===== config.mk =====
export PLATFORM = asap7
export DESIGN_NAME = demux9bit_1to2
export DESIGN_NICKNAME = d
export VERILOG_FILES = /design/src/rtl/demux9bit_1to2_pkg.sv /design/src/rtl/demux9bit_1to2_sync_fifo.sv /design/src/rtl/demux9bit_1to2.sv
export SDC_FILE = /design/constraint.sdc
export NUM_CORES = 1
export LEC_CHECK = 0
export BUFFER_PORTS_ARGS = -buffer_cell BUFx2_ASAP7_75t_R
export CAP_MARGIN = 20
export CORE_MARGIN = 1
export CORE_UTILIZATION = 60
export CORNER = BC
export DETAILED_ROUTE_END_ITERATION = 10
export GPL_ROUTABILITY_DRIVEN = 0
export PLACE_DENSITY = 0.95
export SLEW_MARGIN = 10
export SYNTH_ARGS = -nofsm -noshare
export SYNTH_HDL_FRONTEND = slang
export SYNTH_SLANG_ARGS = --single-unit
export TNS_END_PERCENT = 20

===== constraint.sdc =====
# times in ps, capacitances in fF
create_clock -name Clk -period 490 [get_ports Clk]
set_clock_uncertainty 10 [all_clocks]
set_input_delay 49 -clock Clk [delete_from_list [all_inputs] [get_ports Clk]]
set_output_delay 49 -clock Clk [all_outputs]
set_load 2 [all_outputs]

===== src/rtl/demux9bit_1to2_pkg.sv =====
// Shared definitions for the 9-bit 1:2 demultiplexer: select codes,
// discard counter width and default word width / FIFO depth.
// No logic; imported by the top level.
package demux9bit_1to2_pkg;

  localparam int DEFAULT_WIDTH = 9;
  localparam int DEFAULT_DEPTH = 2;
  localparam int DROP_CNT_W    = 8;

  typedef logic [1:0] sel_t;

  localparam sel_t SEL_A = 2'd0;
  localparam sel_t SEL_B = 2'd1;

  // Codes 2 and 3 both mean "discard": only the upper bit matters.
  function automatic logic is_discard(input sel_t sel);
    return sel[1];
  endfunction

endpackage


===== src/rtl/demux9bit_1to2_sync_fifo.sv =====
// Purpose: single-clock FIFO, DEPTH entries of WIDTH bits, registered storage.
// Latency: a word pushed at edge N is visible on rdata after edge N (no bypass).
// Backpressure: push ignored while full (even with a same-cycle pop); pop ignored while empty.
// Ports: Clk, Rst (async active-low), push/wdata write side, pop/rdata read side,
//        full/empty status derived from the occupancy count.
module sync_fifo #(
  parameter int WIDTH = 9,
  parameter int DEPTH = 2
) (
  input  logic             Clk,
  input  logic             Rst,
  input  logic             push,
  input  logic             pop,
  input  logic [WIDTH-1:0] wdata,
  output logic [WIDTH-1:0] rdata,
  output logic             full,
  output logic             empty
);

  localparam int PW = (DEPTH > 1) ? $clog2(DEPTH) : 1;
  localparam int CW = PW + 1;
  localparam logic [CW-1:0] FULL_CNT = CW'(DEPTH);

  logic [WIDTH-1:0] mem [DEPTH];
  logic [PW-1:0]    wptr;
  logic [PW-1:0]    rptr;
  logic [CW-1:0]    count;
  logic             wr_en;
  logic             rd_en;

  assign full  = (count == FULL_CNT);
  assign empty = (count == '0);

  // Full blocks the write even when a pop frees a slot in the same cycle,
  // so in_ready upstream never depends on the consumer's ready.
  assign wr_en = push && !full;
  assign rd_en = pop && !empty;

  // Head entry; when empty it shows whatever was last stored there (0 after reset).
  assign rdata = mem[rptr];

  always_ff @(posedge Clk or negedge Rst) begin
    if (!Rst) begin
      for (int i = 0; i < DEPTH; i++) begin
        mem[i] <= '0;
      end
      wptr  <= '0;
      rptr  <= '0;
      count <= '0;
    end else begin
      if (wr_en) begin
        mem[wptr] <= wdata;
        wptr      <= wptr + PW'(1);
      end
      if (rd_en) begin
        rptr <= rptr + PW'(1);
      end
      case ({wr_en, rd_en})
        2'b10:   count <= count + CW'(1);
        2'b01:   count <= count - CW'(1);
        default: count <= count;
      endcase
    end
  end

endmodule


===== src/rtl/demux9bit_1to2.sv =====
// Purpose: buffered 1:2 demux; routes each accepted word to FIFO A or B by in_sel, drops codes 2/3.
// Latency: one cycle from accepting edge to out*_valid.
// Backpressure: in_ready depends only on in_sel and the selected FIFO's full flag; discards always accepted.
// Ports: in_data/in_sel/in_valid/in_ready input channel; outA_*/outB_* output channels
//        (valid/ready); drop_count saturating discard counter; err sticky discard flag.
module demux9bit_1to2
  import demux9bit_1to2_pkg::*;
#(
  parameter int WIDTH = DEFAULT_WIDTH,
  parameter int DEPTH = DEFAULT_DEPTH
) (
  input  logic                  Clk,
  input  logic                  Rst,
  input  logic [WIDTH-1:0]      in_data,
  input  logic [1:0]            in_sel,
  input  logic                  in_valid,
  output logic                  in_ready,
  output logic [WIDTH-1:0]      outA_data,
  output logic                  outA_valid,
  input  logic                  outA_ready,
  output logic [WIDTH-1:0]      outB_data,
  output logic                  outB_valid,
  input  logic                  outB_ready,
  output logic [DROP_CNT_W-1:0] drop_count,
  output logic                  err
);

  logic full_a, empty_a;
  logic full_b, empty_b;
  logic accept;
  logic push_a, push_b;
  logic pop_a, pop_b;
  logic discard;

  always_comb begin
    in_ready = 1'b1;
    case (in_sel)
      SEL_A:   in_ready = !full_a;
      SEL_B:   in_ready = !full_b;
      default: in_ready = 1'b1;
    endcase
  end

  assign accept  = in_valid && in_ready;
  assign push_a  = accept && (in_sel == SEL_A);
  assign push_b  = accept && (in_sel == SEL_B);
  assign discard = accept && is_discard(in_sel);

  assign outA_valid = !empty_a;
  assign outB_valid = !empty_b;
  assign pop_a      = outA_valid && outA_ready;
  assign pop_b      = outB_valid && outB_ready;

  sync_fifo #(
    .WIDTH (WIDTH),
    .DEPTH (DEPTH)
  ) u_fifo_a (
    .Clk   (Clk),
    .Rst   (Rst),
    .push  (push_a),
    .pop   (pop_a),
    .wdata (in_data),
    .rdata (outA_data),
    .full  (full_a),
    .empty (empty_a)
  );

  sync_fifo #(
    .WIDTH (WIDTH),
    .DEPTH (DEPTH)
  ) u_fifo_b (
    .Clk   (Clk),
    .Rst   (Rst),
    .push  (push_b),
    .pop   (pop_b),
    .wdata (in_data),
    .rdata (outB_data),
    .full  (full_b),
    .empty (empty_b)
  );

  // Discard bookkeeping: counter saturates at all-ones, err is sticky until reset.
  always_ff @(posedge Clk or negedge Rst) begin
    if (!Rst) begin
      drop_count <= '0;
      err        <= 1'b0;
    end else if (discard) begin
      if (drop_count != '1) begin
        drop_count <= drop_count + DROP_CNT_W'(1);
      end
      err <= 1'b1;
    end
  end

endmodule


==> results of run 1 <==
## where the power goes
part | switching (W) | total (W) | internal [W]
Combinational | 0.000149 | 0.000330 | 0.000181
Sequential | 0.0000698 | 0.000323 | 0.000253
Clock | 0.0000506 | 0.0000711 | 0.0000206
Total | 0.000269 | 0.000724 | 0.000454
## critical path, stage by stage, from the launching register on
cell         delay [ps]
DFFASRHQNx1          95
NAND2x1              22
OA21x2               18
BUFx2                15
## cells by family after synthesis
kind of cell,Yosys count
xor+xnor,5
compound gates,75
simple gates,98
flops,53
other cells,1
buf+inv,66
## cell usage in the layout (no fill, tap or decap)
master | synthesis | routed
AND2x2 | 9 | 9
AND3x1 | 22 | 22
AND4x1 | 2 | 2
AO21x1 | 24 | 24
AO22x1 | 1 | 1
AOI21x1 | 4 | 4
AOI22x1 | 1 | 1
BUFx2 | 7 | 52
DFFASRHQNx1 | 53 | 53
INVx1 | 51 | 51
INVx2 | 2 | 2
INVx4 | 0 | 1
NAND2x1 | 24 | 24
NAND2x2 | 1 | 1
NOR2x1 | 7 | 7
NOR2x2 | 1 | 1
OA211x2 | 1 | 1
OA21x2 | 43 | 43
OAI21x1 | 1 | 1
OR2x2 | 2 | 2
OR3x1 | 25 | 25
OR3x2 | 1 | 1
OR4x1 | 4 | 4
TIEHIx1 | 1 | 53
XNOR2x2 | 4 | 4
XOR2x2 | 1 | 1
## sequential cells by signal, summed over array words and instances, names as in the netlist
register,cells
err,1
u_fifo_a.count,2
u_fifo_b.rptr,1
drop_count,8
u_fifo_b.mem,18
u_fifo_a.wptr,1
u_fifo_b.count,2
u_fifo_b.wptr,1
u_fifo_a.mem,18
u_fifo_a.rptr,1
## layout make-up
type	instances	area (µm²)	area share
Clock buffer	7	0.510	0.0108
Clock inverter	1	0.0875	0.00184
Inverter	53	2.35	0.0495
Multi-Input combinational cell	178	17.1	0.360
Sequential cell	53	20.1	0.423
Tap cell	60	1.75	0.0369
Tie cell	53	2.32	0.0489
Timing Repair Buffer	45	3.28	0.0691
## per-layer routing
metal,wire (µm),vias up,track usage
M7,0,-,0
M6,0,0,0
M5,19,0,0.0225
M4,92,23,0.0321
M3,384,185,0.192
M2,243,1550,0.202
M1,-,1093,-
## stage by stage
stage / hold slack (ps) / worst slack (ps) / total power (W)
5_1_grt: 12.4 / 224 / 0.000748
3_5_place_dp: 27.6 / 279 / 0.000658
3_3_place_gp: 27.5 / 282 / 0.000650
6_report: 13.7 / 232 / 0.000724
2_1_floorplan: 22.1 / 318 / 0.000578
4_1_cts: 14.2 / 235 / 0.000725
## path summary, 6_finish.rpt
path | startpoint | end | slack [ps] | cells past startpoint
max in group asynchronous | Rst | u_fifo_a.mem[1]$_DFFE_PN0P_ | 405 | 1
setup / recovery | u_fifo_b.rptr$_DFFE_PN0P_ | outB_data[4] | 232 | 3
hold / removal | outB_ready | u_fifo_b.count[1]$_DFFE_PN0P_ | 14 | 3
hold reg to reg | err$_DFFE_PN0P_ | err$_DFFE_PN0P_ | 28 | 1
min in group asynchronous | Rst | u_fifo_b.count[1]$_DFFE_PN0P_ | 18 | 1
setup reg to reg | u_fifo_b.count[1]$_DFFE_PN0P_ | u_fifo_b.mem[4]$_DFFE_PN0P_ | 284 | 4
==> impl_metrics.json, run 1 <==
{
  "status": "finished clean",
  "grt_pass1_wl_um": 1220,
  "finalMaxSlewViolations": 0,
  "finalSetupViolCount": 0,
  "synthXorXnorAreaFrac": 0.0198,
  "yosysMostFrequentCell": "DFFASRHQNx1",
  "track_usage": 0.0917,
  "drt-total-wl_um": 740,
  "cts_buffers": 5,
  "placed_cell_area_um2": 46.8,
  "max_freq_mhz": 3880,
  "dr.pass1.iters": 3,
  "avgRoutedWirePerCell_um": 1.64,
  "fin_area_um2": 47.4,
  "initial_core_util": 0.614,
  "synth_compound_area_frac": 0.184,
  "grt_max_degree": 54,
  "clock_latency_ps": 43,
  "io_pins": 46,
  "min_period_ps": 258,
  "slew_headroom": 0.426,
  "tns_ps": 0,
  "p_leak_nw": 22.2,
  "syn_avg_cell_area_um2": 0.136,
  "crit_required_ps": 431,
  "drv_cap": 0,
  "nNetsFinal": 405,
  "yosysTopAreaCellShare": 0.495,
  "syn-instance-count": 298,
  "die_w_um": 10.2,
  "die_h_um": 10.2,
  "stdcell_count": 450,
  "synth-seq-cells": 53,
  "post-route-period-util": 0.526,
  "drc": 0,
  "cts_resized": 0,
  "postLayoutCoreUtil": 0.718,
  "ys_seq_area_frac": 0.495,
  "critPathArrivalTime_ps": 199,
  "h-tree-depth": 2,
  "critPathCaptureType": "output pin",
  "cts_tree": "built",
  "coreArea_um2": 66.0,
  "portBuffers": 45,
  "clk_path_buf_depth": 2,
  "synth_top_area_cell": "DFFASRHQNx1",
  "viasPerCell": 6.34,
  "cts_sinks": 53,
  "tightest_slew_ps": 184,
  "grt_pass1_vias": 2727,
  "cts_root_buf": "BUFx2",
  "p_per_area_nw_per_um2": 15300,
  "crit_fanout": 19,
  "dieArea_um2": 105,
  "drt_iter0_markers": 63,
  "synth_simple_gate_area_frac": 0.217,
  "min_path_type": "in2reg",
  "antenna_left": 0,
  "synth_area_um2": 40.6,
  "yosysUniqueCellTypes": 26,
  "synth_common_cells": "DFFASRHQNx1 (53), INVx1 (51), OA21x2 (43)",
  "overflow": 0,
  "async_flop_share": 1.00,
  "rsz0062_at_grt": "false",
  "drive_gt1_frac": 0.303,
  "diodes": 0,
  "hold_viol_final": 0,
  "start_kind": "flop",
  "synthAdderAreaFrac": 0,
  "fillers": 353,
  "synth_comb_area_leader": "simple AND/OR/NAND/NOR gates",
  "peakVddDrop_uv": 3360,
  "placed_cells": 442,
  "yosys_warnings": 1,
  "crit_type": "reg2out",
  "cts_setup_buffers": 0,
  "dp.final_hpwl_um": 556,
  "postCtsHoldBufs": 0,
  "clkTransAtPathRegs_ps": 35,
  "vias": 2851,
  "netlist_top_cells_area": "DFFASRHQNx1 (50%), OA21x2 (11%), INVx1 (5.5%)",
  "synth_flop_cell": "DFFASRHQNx1",
  "fp-row-count": 30,
  "area_growth_pct": 16.9
}
No activity file was read; power rests on OpenSTA's default activity.
==> inputs of run 2 (changes only) <==
CORE_UTILIZATION = 57   (was 60)
PLACE_DENSITY = 0.92   (was 0.95)
clock period = 265 ps   (was 490 ps; I/O delays follow)
==> impl_metrics.json, run 2 (synthesis gave the netlist of run 1 again) <==
{
  "final_common_cell": "BUFx2",
  "diodes": 0,
  "peakVddDrop_uv": 5430,
  "critPathArrivalTime_ps": 201,
  "hold_viol_final": 0,
  "vias": 2935,
  "io_pins": 46,
  "crit_required_ps": 229,
  "power_frac_clock": 0.101,
  "pre_cts_slack_ps": 76.2,
  "cts_root_buf": "BUFx2",
  "clkTransAtPathRegs_ps": 36,
  "p_comb_frac": 0.455,
  "critPathCaptureType": "output pin",
  "area_growth_pct": 19.5,
  "drt_iter0_markers": 77,
  "r2r_setup_slack_ps": 70,
  "drv_cap": 0,
  "finalMaxSlewViolations": 0,
  "switching_power_w": 0.000510,
  "rsz0062_at_grt": "false",
  "dp.final_hpwl_um": 561,
  "final_cell_mix": "BUFx2 (64), DFFASRHQNx1 (53), TIEHIx1 (53)",
  "grt_pass1_vias": 2705,
  "dr.pass1.iters": 4,
  "antenna_left": 0,
  "drive_gt1_frac": 0.327,
  "r2r_end": "u_fifo_b.mem[5]$_DFFE_PN0P_",
  "coreArea_um2": 67.8,
  "cts_tree": "built",
  "cts_buffers": 5,
  "fin_ws_ps": 27.9,
  "wl_m3_um": 396,
  "postLayoutCoreUtil": 0.715,
  "clk_path_buf_depth": 2,
  "post-route-period-util": 0.895,
  "holdWs_ps": 2.21,
  "seq_power_share": 0.443,
  "finalSetupViolCount": 0,
  "p_leak_nw": 22.9,
  "tns_ps": 0,
  "track_usage": 0.0886,
  "initial_core_util": 0.598,
  "h-tree-depth": 2,
  "min_period_ps": 237,
  "dieArea_um2": 109,
  "whs_endpoint": "u_fifo_b.count[1]$_DFFE_PN0P_",
  "slew_headroom": 0.453,
  "portBuffers": 45,
  "p_per_area_nw_per_um2": 27800,
  "wl_m2_um": 254,
  "drc": 0,
  "start_kind": "flop",
  "avgRoutedWirePerCell_um": 1.65,
  "whs_path_depth": 4,
  "drt-total-wl_um": 764,
  "die_w_um": 10.4,
  "tightest_slew_ps": 175,
  "fp-row-count": 30,
  "reg2reg_from": "u_fifo_b.count[1]$_DFFE_PN0P_",
  "hp-start": "outB_ready",
  "grt_max_degree": 54,
  "min_path_type": "in2reg",
  "nNetsFinal": 419,
  "power_w": 0.00135,
  "fillers": 338,
  "grt_pass1_wl_um": 1260,
  "cell_internal_pwr_w": 0.000840,
  "reg2reg_depth": 4,
  "overflow": 0,
  "crit_type": "reg2out",
  "crit_fanout": 19,
  "max_freq_mhz": 4220,
  "viasPerCell": 6.33,
  "cts_setup_buffers": 0,
  "clock_latency_ps": 43,
  "switching_share": 0.378,
  "status": "finished clean",
  "die_h_um": 10.4,
  "top_regs": "u_fifo_a.mem (18), u_fifo_b.mem (18), drop_count (8)",
  "wl_m4_um": 91,
  "cts_sinks": 53
}
[run 2: worst max-delay path by stage]
stage / cells past startpoint / startpoint / slack [ps] / end
global route: 3 / u_fifo_a.rptr$_DFFE_PN0P_ / 19 / outA_data[3]
CTS: 3 / u_fifo_a.rptr$_DFFE_PN0P_ / 28 / outA_data[3]
floorplan: 5 / u_fifo_b.count[1]$_DFFE_PN0P_ / 93 / u_fifo_b.mem[0]$_DFFE_PN0P_
global placement: 4 / u_fifo_b.count[1]$_DFFE_PN0P_ / 80 / u_fifo_b.mem[7]$_DFFE_PN0P_
detailed placement: 4 / u_fifo_b.count[1]$_DFFE_PN0P_ / 76 / u_fifo_b.mem[1]$_DFFE_PN0P_
finish: 3 / u_fifo_b.rptr$_DFFE_PN0P_ / 28 / outB_data[6]
[run 2: what timing repair did]
item	in CTS	in global routing
resized for setup	0	0
endpoints found under the setup margin	0	0
endpoints found under the hold margin	22	1
hold buffers	13	1
[run 2: critical path, stage by stage (launching register included)]
cell and delay (ps):
DFFASRHQNx1 95, NAND2x1 23, OA21x2 18, BUFx2 15
[run 2: final cells by class]
type                       count  area, µm²  share of cell area
clock buffer                   5      0.365             0.00752
clock inverter                 3      0.262             0.00541
inverter                      53       2.35              0.0484
multi-input combinational    178       17.1               0.352
sequential                    53       20.1               0.414
tap                           60       1.75              0.0361
tie                           53       2.32              0.0478
timing repair buffer          59       4.30              0.0887
[run 2: stage by stage]
| stage | cell area (µm²) | cells |
|---|---|---|
| global route | 48.5 | 464 |
| CTS | 48.4 | 463 |
| detailed placement | 46.8 | 442 |
| floorplan | 42.9 | 350 |
| global placement | 46.8 | 442 |
| finish | 48.5 | 464 |
[run 2: routing by layer]
| layer | vias to the layer above | track usage | part of all wire |
|---|---|---|---|
| M7 | - | 0 | 0 |
| M6 | 0 | 0 | 0 |
| M5 | 0 | 0.0231 | 0.029 |
| M4 | 28 | 0.0292 | 0.12 |
| M3 | 207 | 0.183 | 0.52 |
| M2 | 1579 | 0.197 | 0.33 |
| M1 | 1121 | - | - |
[run 2: power groups by stage]
stage | sequential [W] | clock [W] | combinational (W)
floorplan | 0.000552 | 0 | 0.000516
global placement | 0.000603 | 0 | 0.000600
detailed placement | 0.000607 | 0 | 0.000610
CTS | 0.000598 | 0.000138 | 0.000616
global route | 0.000608 | 0.000145 | 0.000643
finish | 0.000598 | 0.000137 | 0.000615
